===== src/rtl/wc_pkg.sv =====
// Shared constants and types for the Winograd tile loader.
// Geometry of the input tile and the loader FSM encoding.
package wc_pkg;

  localparam int DW      = 8;
  localparam int N_IN    = 10;
  localparam int OVERLAP = 4;
  localparam int STRIDE  = N_IN - OVERLAP;
  localparam int IDXW    = 8;
  localparam int CW      = $clog2(N_IN + 1);

  typedef enum logic {
    FILL,
    HOLD
  } state_e;

endpackage


===== src/rtl/wc_tile_loader.sv =====
// Byte-serial to overlapping-tile loader feeding the Winograd core.
// Samples fill a window; full or row-terminated windows are held as a tile.
module wc_tile_loader
  import wc_pkg::*;
(
  input  logic                 clk,
  input  logic                 rst,
  input  logic                 in_valid,
  output logic                 in_ready,
  input  logic [DW-1:0]        in_data,
  input  logic                 in_last,
  output logic                 tile_valid,
  input  logic                 tile_ready,
  output logic [N_IN*DW-1:0]   tile_data,
  output logic                 tile_last,
  output logic [IDXW-1:0]      tile_idx
);

  state_e                      state_q, state_d;
  logic [CW-1:0]               cnt_q, cnt_d;
  logic [N_IN-1:0][DW-1:0]     win_q, win_d;
  logic                        row_end_q, row_end_d;
  logic [IDXW-1:0]             idx_q, idx_d;
  logic                        live_q;
  logic                        accept;

  // live_q keeps in_ready low until the first edge after reset release
  assign in_ready   = live_q & (state_q == FILL);
  assign tile_valid = (state_q == HOLD);
  assign tile_data  = win_q;
  assign tile_last  = row_end_q;
  assign tile_idx   = idx_q;
  assign accept     = in_valid & in_ready;

  always_comb begin
    state_d   = state_q;
    cnt_d     = cnt_q;
    win_d     = win_q;
    row_end_d = row_end_q;
    idx_d     = idx_q;
    unique case (state_q)
      FILL: begin
        if (accept) begin
          win_d[cnt_q] = in_data;
          cnt_d        = cnt_q + CW'(1);
          if (in_last || cnt_q == CW'(N_IN - 1)) begin
            state_d   = HOLD;
            row_end_d = in_last;
          end
        end
      end
      HOLD: begin
        if (tile_ready) begin
          state_d = FILL;
          if (row_end_q) begin
            win_d     = '0;
            cnt_d     = '0;
            idx_d     = '0;
            row_end_d = 1'b0;
          end else begin
            // slide: element k takes k+STRIDE, top positions zero-fill
            win_d = win_q >> (STRIDE * DW);
            cnt_d = CW'(OVERLAP);
            idx_d = idx_q + IDXW'(1);
          end
        end
      end
      default: state_d = FILL;
    endcase
  end

  always_ff @(posedge clk or negedge rst) begin
    if (!rst) begin
      state_q   <= FILL;
      cnt_q     <= '0;
      win_q     <= '0;
      row_end_q <= 1'b0;
      idx_q     <= '0;
      live_q    <= 1'b0;
    end else begin
      state_q   <= state_d;
      cnt_q     <= cnt_d;
      win_q     <= win_d;
      row_end_q <= row_end_d;
      idx_q     <= idx_d;
      live_q    <= 1'b1;
    end
  end

endmodule


===== config.mk =====
export PLATFORM = ihp-sg13g2
export DESIGN_NAME = wc_tile_loader
export DESIGN_NICKNAME = d
export VERILOG_FILES = /design/src/rtl/wc_pkg.sv /design/src/rtl/wc_tile_loader.sv
export SDC_FILE = /design/constraint.sdc
export NUM_CORES = 1
export LEC_CHECK = 0
export BUFFER_PORTS_ARGS = -buffer_cell sg13g2_buf_2
export CELL_PAD_IN_SITES_DETAIL_PLACEMENT = 0
export CELL_PAD_IN_SITES_GLOBAL_PLACEMENT = 1
export CORE_MARGIN = 35
export CORE_UTILIZATION = 39
export CTS_BUF_LIST = sg13g2_buf_4 sg13g2_buf_8
export DETAILED_ROUTE_END_ITERATION = 7
export GPL_TIMING_DRIVEN = 1
export PLACE_DENSITY_LB_ADDON = 0.15
export SLEW_MARGIN = 20
export SYNTH_ARGS = -nofsm -noshare
export SYNTH_HDL_FRONTEND = slang
export SYNTH_SLANG_ARGS = --single-unit

===== constraint.sdc =====
create_clock -name clk -period 1.9 [get_ports clk]
set_input_delay 0.285 -clock clk [delete_from_list [all_inputs] [get_ports clk]]
set_output_delay 0.285 -clock clk [all_outputs]
set_load 0.1 [all_outputs]

* After elaboration in Yosys (flattened, before gate mapping) *
Cells that the tools add are included.

cells by class
  add/sub/neg operators = 2
  magnitude comparators = 2
  eq/ne operators = 4
  muxes and demuxes = 20
  bitwise operators = 3
  reductions and logical operators = 5

operators with widths
  cell                   number
  $mux W80               2
  $pmux W80 S2           1
  $bwmux W80             1
  $demux W8 S4           1
  $mux W32               1
  $mux W8                2
  $add A8 B1 Y8 const B  1
  $mux W4                2
  $pmux W4 S2            1
  $mux W1                6
  $lt A4 B5 Y1 const B   1
  $add A4 B1 Y4 const B  1
  $eq A4 B4 Y1 const B   1
  $ge A4 B1 Y1 const B   1
  $ne A2 B2 Y1 const B   2
  $pmux W1 S2            2
  $reduce_and A2 Y1      2
  $mux W3                1
  $reduce_and A3 Y1      1
  $and A1 B1 Y1          2
  $ne A2 B1 Y1 const B   1
  $logic_and A1 B1 Y1    1
  $logic_or A1 B1 Y1     1
  $not A1 Y1             1

storage, ports and cells
  register bits = 95
  bits of input ports = 13
  output and inout bits = 91
  word-level logic and storage cells = 51

* Depth between registers and ports, before layout *
Gate-level depths: netlist (run 1).

  word-level depth = 7
  depth in mapped cells = 8

* Least setup slack after synthesis (run 1) *
Ideal clock, no wire load.

  path kind = reg-to-output
  from = register state_q, in the netlist tile_valid
  to = output port in_ready
  arrival time = 1,432 ps
  data required time = 1,615 ps
  setup slack = 183 ps
  stages on the path, launching flop included = 5
  path through = dfrbpq_1 buf_8 buf_4 buf_1 nor2b_1

between the ends
  cells in the longest elaborated chain, start to end = 2

RTL lines
  item                    RTL line              text
  from (decl)             wc_tile_loader.sv:19  state_e state_q, state_d;
  from (signal assigned)  wc_tile_loader.sv:81  state_q <= state_d;
  $not A1 Y1              n/a
  $and A1 B1 Y1           wc_tile_loader.sv:28  assign in_ready = live_q & (state_q == FILL);
  to (decl)               wc_tile_loader.sv:9   output logic in_ready,

No other way between the ends.

* Final worst setup path (run 1) *
  from = register state_q, in the netlist tile_valid
  to = register win_q, in the netlist tile_data[59]

between the ends
  cells in the longest elaborated chain, start to end = 5

RTL lines
  item                         RTL line              text
  $not A1 Y1                   n/a
  $and A1 B1 Y1                wc_tile_loader.sv:28
  $and A1 B1 Y1                wc_tile_loader.sv:33  assign accept = in_valid & in_ready;
  $ne A2 B2 Y1 (no line)       n/a
  $reduce_and A2 Y1 (no line)  n/a
  to (signal assigned)         wc_tile_loader.sv:83  win_q <= win_d;
  to (decl)                    wc_tile_loader.sv:21  logic [N_IN-1:0][DW-1:0] win_q, win_d;

Parallel ways exist; a longest one is shown, timed or not.
A chain may end at the register's enable or synchronous reset.

==> reports/metrics.csv, run 1 <==
stage;metric;value;unit
outcome;status;complete, but fails checks;
outcome;violations;fanout limit;
clock_tree;cts_tree;done;
yosys;yosys-top-cells-area;dfrbpq_1 51%, a21o_1 12%, a221oi_1 7.8%;
place;gp_congestion;0.518;
worst_setup_path;cp.arrival;1.72;ns
yosys;synthCells;495;
worst_setup_path;cp.required;2.02;ns
sta;fin_crit;1.60;ns
detailed_routing;dr.pass1.iters;4;
detailed_routing;post-route-drc-count;0;
worst_setup_path;crit_path_end_kind;flop;
worst_setup_path;cp_max_fo;8;
yosys;synth_top_area_cell;dfrbpq_1;
global_route;antenna_found_initial;0;
sta;slew_viol_final;0;
yosys;synth.most_common_cell;dfrbpq_1;
detailed_routing;wire_per_inst;36.6;um
yosys;yosys_most_used_dff;dfrbpq_1;
detailed_routing;via_per_inst;6.34;
detailed_routing;drt_iter0_markers;225;
power_and_ir_drop;ir_worst_vdd;6.38;mV
floorplanning;taps;0;
finish;fin_nets;656;
sta;fin_worst_skew;0.00343;ns
place;io_buffers;103;
flow_run;maxCapViolations;0;
yosys;yosys.area.top_type_share;0.507;
global_route;grt_pass1_wl;34200;um
clock_tree;cts_hold_buf;0;
worst_setup_path;cpMostUsedCell;buf_1;
clock_tree;numCtsBuffers;17;
place;hpwl;18200;um
sta;worstMarginPinSlew;0.508;ns
place;place_inst;624;
finish;final_core_util;0.464;
clock_tree;clock_sinks;95;
worst_setup_path;critPathLaunchType;flop;
sta;drv_fanout;1;
sta;maxSlewHeadroom;0.797;
detailed_routing;ant_nets;0;
worst_setup_path;crit_type;reg2reg;
sta;setup_violations;0;
floorplanning;start_util;0.406;
clock_tree;htreeDepth;4;
hold_path;hp-class;in2reg;
floorplanning;num_io_pins;104;
finish;n_fill_cell;1357;
sta;timing.setup.tns;0;ns
clock_tree;clk_pin_slew;0.03;ns
yosys;ys_warn_count;1;
sta;rsz0062_at_grt;false;
finish;num_antenna_cells;0;
global_route;overflow;0;
clock_tree;cts_setup_buffers;0;
floorplanning;die_w;223;um
finish;area_growth;14.2;%
clock_tree;root_buffer;buf_8;
finish;final_cells;642;
global_route;grt_max_degree;17;
finish;final_layout_size_suffix_gt1_frac;0.213;
floorplanning;core;0.0226;mm^2
global_route;grt_pass1_vias;4294;
sta;whs;0.252;ns
yosys;synth_seq_cells;95;
power_and_ir_drop;power_density;757;mW/mm^2
sta;fmax;624;MHz
power_and_ir_drop;power.leakage;806;nW
clock_tree;clock_latency;0.24;ns
worst_setup_path;critPathMaxStageDelay;0.43;ns
floorplanning;die-area;0.0499;mm^2
sta;finalCritPeriodShare;0.843;
floorplanning;die_y;223;um
worst_setup_path;crit_slowest_cell;nor2_1;
worst_setup_path;crit_chain;buf_1 -> nor2_1 -> buf_8 -> buf_1 -> buf_1 -> a221oi_1 -> a21o_1;
global_route;grt_usage;0.0620;
yosys;netlist_area;0.00917;mm^2
yosys;synth_commonest_cells;95 x dfrbpq_1, 84 x a21o_1, 53 x inv_1;
yosys;seq_area_frac_synth;0.507;
yosys;synth_area_per_cell;18.5;um^2
clock_tree;cts_buffer_depth;2;
yosys;syn-num-nets;508;
sta;hold_viol_final;0;
clock_tree;cts_resized;0;
floorplanning;std_cell_rows;39;
detailed_routing;routed_wl;23500;um
yosys;ys_types;31;
detailed_routing;vias;4073;
-- routing by layer --
| layer | share of wire | routed length (um) | vias up | global-route usage |
|---|---|---|---|---|
| Metal2 | 0.53 | 12600 | 1900 | 0.153 |
| Metal4 | 0.018 | 432 | 2 | 0 |
| Metal5 | 0.00043 | 10 | - | 0 |
| Metal3 | 0.45 | 10500 | 69 | 0.101 |
| Metal1 | - | - | 2102 | - |
-- cell type report --
cell class | count | area, um^2 | area share
repair buffers | 176 | 1490 | 0.142
clock inverters | 1 | 5.44 | 0.000520
clock buffers | 17 | 401 | 0.0383
inverters | 53 | 288 | 0.0275
multi-input cells | 299 | 3630 | 0.347
flip-flops and latches | 95 | 4650 | 0.444
tie cells | 1 | 7.26 | 0.000693
-- layout by cell type, fill, tap and decap left out --
master    netlist  layout
nor2_2          5       5
nor4_1          2       2
or4_1           1       1
dfrbpq_1       95      95
buf_1          21      68
nand3b_1        1       1
nor3_1          6       6
nor3_2          3       3
nor2b_1        16      16
nand4_1         1       1
and2_1         39      39
nand2b_2        1       1
tiehi           1       1
nor2b_2         1       1
nor4_2          2       2
a21o_1         84      84
o21ai_1        10      10
buf_2           8     107
and3_1          1       1
mux2_1         32      32
or2_1           4       4
nand3_1         3       3
a221oi_1       49      49
xor2_1          1       1
nor2_1          8       8
inv_1          53      54
a21oi_1        14      14
nand2b_1        4       4
buf_8          12      18
nand2_1        11      11
-- registers in the layout, indices dropped and copies added, names as in the netlist --
register and flops:
live_q 1, tile_valid 1, cnt_q 4, tile_last 1, tile_idx 8, tile_data 80
-- kinds of logic after synthesis --
| logic type | after synthesis | synth area share |
|---|---|---|
| compound gates | 157 | 0.218 |
| xor+xnor | 1 | 0.00158 |
| other cells | 1 | 0.000791 |
| mux | 32 | 0.0633 |
| buf+inv | 100 | 0.0963 |
| simple gates | 109 | 0.113 |
| flops | 95 | 0.507 |
-- through the flow --
step | setup WS (ns) | power, mW | area [um^2]
after global routing | 0.177 | 8.27 | 10500
after floorplan | 0.183 | 6.16 | 9170
after global placement | 0.460 | 6.84 | 10100
after detailed placement | 0.309 | 6.86 | 10100
final | 0.298 | 7.93 | 10500
after CTS | 0.297 | 8.02 | 10500
-- path summary, 6_finish.rpt --
check | endpoint | slack (ns) | startpoint | depth (start not counted)
setup / recovery | tile_data[59] | 0.30 | tile_valid | 7
hold / removal | tile_last | 0.25 | in_last | 2
setup reg to reg | tile_data[59] | 0.30 | tile_valid | 7
hold reg to reg | tile_idx[7] | 0.31 | tile_idx[7] | 2
max in group asynchronous | tile_data[59] | 0.97 | rst | 4
min in group asynchronous | tile_data[19] | 0.27 | rst | 1
-- worst max-delay path: cells and delay by family (launching register included) --
family	cells	cell delay [ns]
buffers and inverters	4	0.63
AND/OR/NAND/NOR	1	0.43
flip-flops	1	0.23
AO/OA/AOI/OAI	2	0.20
-- power breakdown --
part	internal, mW	switching [mW]	total, mW
registers	3.43	0.251	3.68
clock network	0.653	0.498	1.15
logic	0.725	2.37	3.10
total	4.81	3.12	7.93
Note: power is estimated with default switching activity, not from simulation.
==> inputs of run 2 (changes only) <==
--- a/config.mk
+++ b/config.mk
@@ -5,6 +5,7 @@
 export SDC_FILE = /design/constraint.sdc
 export NUM_CORES = 1
 export LEC_CHECK = 0
+export ABC_AREA = 1
 export BUFFER_PORTS_ARGS = -buffer_cell sg13g2_buf_2
 export CELL_PAD_IN_SITES_DETAIL_PLACEMENT = 0
 export CELL_PAD_IN_SITES_GLOBAL_PLACEMENT = 1
==> constraint.sdc (replaced) <==
create_clock -name clk -period 1.7 [get_ports clk]
set_input_delay 0.255 -clock clk [delete_from_list [all_inputs] [get_ports clk]]
set_output_delay 0.255 -clock clk [all_outputs]
set_load 0.1 [all_outputs]
==> reports/metrics.csv, run 2 <==
stage;metric;value;unit;change
hold_path;hp-class;in2reg;;unchanged
clock_tree;clock_sinks;95;;unchanged
finish;design_area;0.00906;mm^2;was 0.0105 mm^2
floorplanning;core;0.0189;mm^2;was 0.0226 mm^2
sta;fin_worst_skew;0.00779;ns;was 0.00343 ns
finish;mostFrequentLayoutCells;106 x buf_2, 95 x dfrbpq_1, 81 x o21ai_1;;was 107 x buf_2, 95 x dfrbpq_1, 84 x a21o_1
clock_tree;clk_pin_slew;0.03;ns;about the same
yosys;synth_seq_cells;95;;unchanged
sta;worstMarginPinSlew;0.326;ns;was 0.508 ns
yosys;netlist_area;0.00757;mm^2;was 0.00917 mm^2
clock_tree;cts_buffer_depth;2;;unchanged
global_route;grt_max_degree;17;;unchanged
finish;area_growth;19.7;%;was 14.2%
sta;slew_viol_final;0;;unchanged
yosys;yosys-top-cells-area;dfrbpq_1 62%, o21ai_1 9.7%, nand2_1 7.3%;;was dfrbpq_1 51%, a21o_1 12%, a221oi_1 7.8%
worst_setup_path;r2r_end;tile_data[22];;was tile_data[59]
clock_tree;numCtsBuffers;17;;unchanged
clock_tree;cts_hold_buf;0;;unchanged
yosys;yosys_most_used_dff;dfrbpq_1;;unchanged
outcome;violations;fanout limit;;unchanged
finish;final_layout_size_suffix_gt1_frac;0.282;;was 0.213
global_route;antenna_found_initial;0;;unchanged
global_route;overflow;0;;unchanged
sta;fmax;783;MHz;was 624 MHz
sta;hold_viol_final;0;;unchanged
detailed_routing;drt_iter0_markers;171;;was 225
sta;fin_crit;1.28;ns;was 1.60 ns
power_and_ir_drop;total_power;8.84;mW;was 7.93 mW
detailed_routing;wire_per_inst;34.7;um;was 36.6 um
finish;layout_commonest_cell;buf_2;;unchanged
global_route;grt_pass1_vias;3724;;was 4,294
detailed_routing;via_per_inst;6.13;;was 6.34
place;hpwl;15800;um;was 18,200 um
detailed_routing;ant_nets;0;;unchanged
power_and_ir_drop;power_density;976;mW/mm^2;was 757 mW/mm^2
place;io_buffers;103;;unchanged
sta;finalCritPeriodShare;0.751;;was 0.843
yosys;syn-num-nets;432;;was 508
sta;rsz0062_at_grt;false;;unchanged
global_route;grt_usage;0.0600;;was 0.0620
detailed_routing;routed_wl;19900;um;was 23,500 um
yosys;synth_area_per_cell;18.1;um^2;was 18.5 um^2
detailed_routing;vias;3518;;was 4,073
yosys;yosys.area.top_type_share;0.615;;was 0.507
clock_tree;cts_setup_buffers;0;;unchanged
power_and_ir_drop;ir_worst_vdd;10.1;mV;was 6.38 mV
detailed_routing;dr.pass1.iters;4;;unchanged
flow_run;maxCapViolations;0;;unchanged
yosys;synth_top_area_cell;dfrbpq_1;;unchanged
worst_setup_path;critPathLaunchType;flop;;unchanged
worst_setup_path;startpoint;tile_valid;;unchanged
yosys;synth_commonest_cells;95 x dfrbpq_1, 81 x o21ai_1, 76 x nand2_1;;was 95 x dfrbpq_1, 84 x a21o_1, 53 x inv_1
sta;setup_violations;0;;unchanged
clock_tree;cts_resized;0;;unchanged
finish;largest_reg_flops;80;;unchanged
sta;drv_fanout;1;;unchanged
clock_tree;clock_latency;0.23;ns;was 0.24 ns
worst_setup_path;cp.arrival;1.37;ns;was 1.72 ns
worst_setup_path;cp_max_fo;8;;unchanged
yosys;synth.most_common_cell;dfrbpq_1;;unchanged
yosys;synthCells;419;;was 495
power_and_ir_drop;power.leakage;661;nW;was 806 nW
hold_path;hold_end;tile_valid;;was tile_last
finish;fin_nets;588;;was 656
yosys;ys_types;23;;was 31
hold_path;min_from;tile_ready;;was in_last
finish;num_antenna_cells;0;;unchanged
worst_setup_path;crit_type;reg2reg;;unchanged
place;place_area;0.00865;mm^2;was 0.0101 mm^2
clock_tree;htreeDepth;4;;unchanged
detailed_routing;post-route-drc-count;0;;unchanged
floorplanning;die_y;209;um;was 223 um
floorplanning;die_w;209;um;was 223 um
floorplanning;num_io_pins;104;;unchanged
clock_tree;root_buffer;buf_8;;unchanged
outcome;status;complete, but fails checks;;unchanged
sta;maxSlewHeadroom;0.870;;was 0.797
clock_tree;cts_tree;done;;unchanged
yosys;ys_warn_count;1;;unchanged
floorplanning;die-area;0.0438;mm^2;was 0.0499 mm^2
place;gp_congestion;0.533;;was 0.518
floorplanning;start_util;0.400;;was 0.406
floorplanning;std_cell_rows;36;;was 39
yosys;seq_area_frac_synth;0.615;;was 0.507
worst_setup_path;cp.required;1.80;ns;was 2.02 ns
sta;timing.setup.tns;0;ns;unchanged
worst_setup_path;crit_path_end_kind;flop;;unchanged
worst_setup_path;reg2reg_from;tile_valid;;unchanged
hold_path;whs_path_depth;2;;unchanged
worst_setup_path;r2r_cells;6;;was 7
global_route;grt_pass1_wl;29100;um;was 34,200 um
worst_setup_path;ff2ff_setup_slack;0.42;ns;was 0.30 ns
floorplanning;taps;0;;unchanged
-- run 2: cells by family after synthesis --
kind of cell	synth area share
simple gates	0.151
compound gates	0.181
flops	0.615
buf+inv	0.0520
other cells	0.000959
-- run 2: how the worst max path moves through the flow --
stage	end	slack, ns	cells past startpoint
5_1_grt	tile_data[22]	0.28	6
3_5_place_dp	tile_data[13]	0.36	7
2_1_floorplan	tile_data[55]	0.03	9
6_report	tile_data[22]	0.42	6
4_1_cts	tile_data[22]	0.42	6
3_3_place_gp	tile_data[8]	0.41	7
-- run 2: cell type report --
class | count | area, um^2
clock buffer | 17 | 401
multi-input combinational | 279 | 2510
tie | 1 | 7.26
fill | 1140 | 9890
inverter | 30 | 171
clock inverter | 1 | 5.44
timing repair buffer | 151 | 1300
sequential | 95 | 4650
-- run 2: through the flow --
stage / cells / utilization / hold WS (ns) / worst slack (ns)
finish: 574 / 0.478 / 0.166 / 0.424
floorplan: 419 / - / 0.300 / 0.0297
detailed placement: 556 / 0.457 / 0.281 / 0.363
global route: 574 / 0.478 / 0.128 / 0.279
global placement: 556 / 0.457 / 0.278 / 0.409
CTS: 574 / 0.478 / 0.153 / 0.423
-- run 2: metal layers --
layer | wire (um) | track usage
Metal5 | 0 | 0
Metal4 | 86 | 0
Metal3 | 9710 | 0.105
Metal2 | 10100 | 0.138
-- run 2: worst max-delay path: stages (launching register included) --
cell and delay [ns]:
dfrbpq_1 0.22, nand2_2 0.10, inv_1 0.15, buf_1 0.30, a21oi_2 0.09, buf_1 0.15, o21ai_1 0.12
-- run 2: power by group --
part,switching [mW],internal [mW]
sequential,0.272,3.91
combinational,2.80,0.590
clock,0.536,0.730
total,3.60,5.23
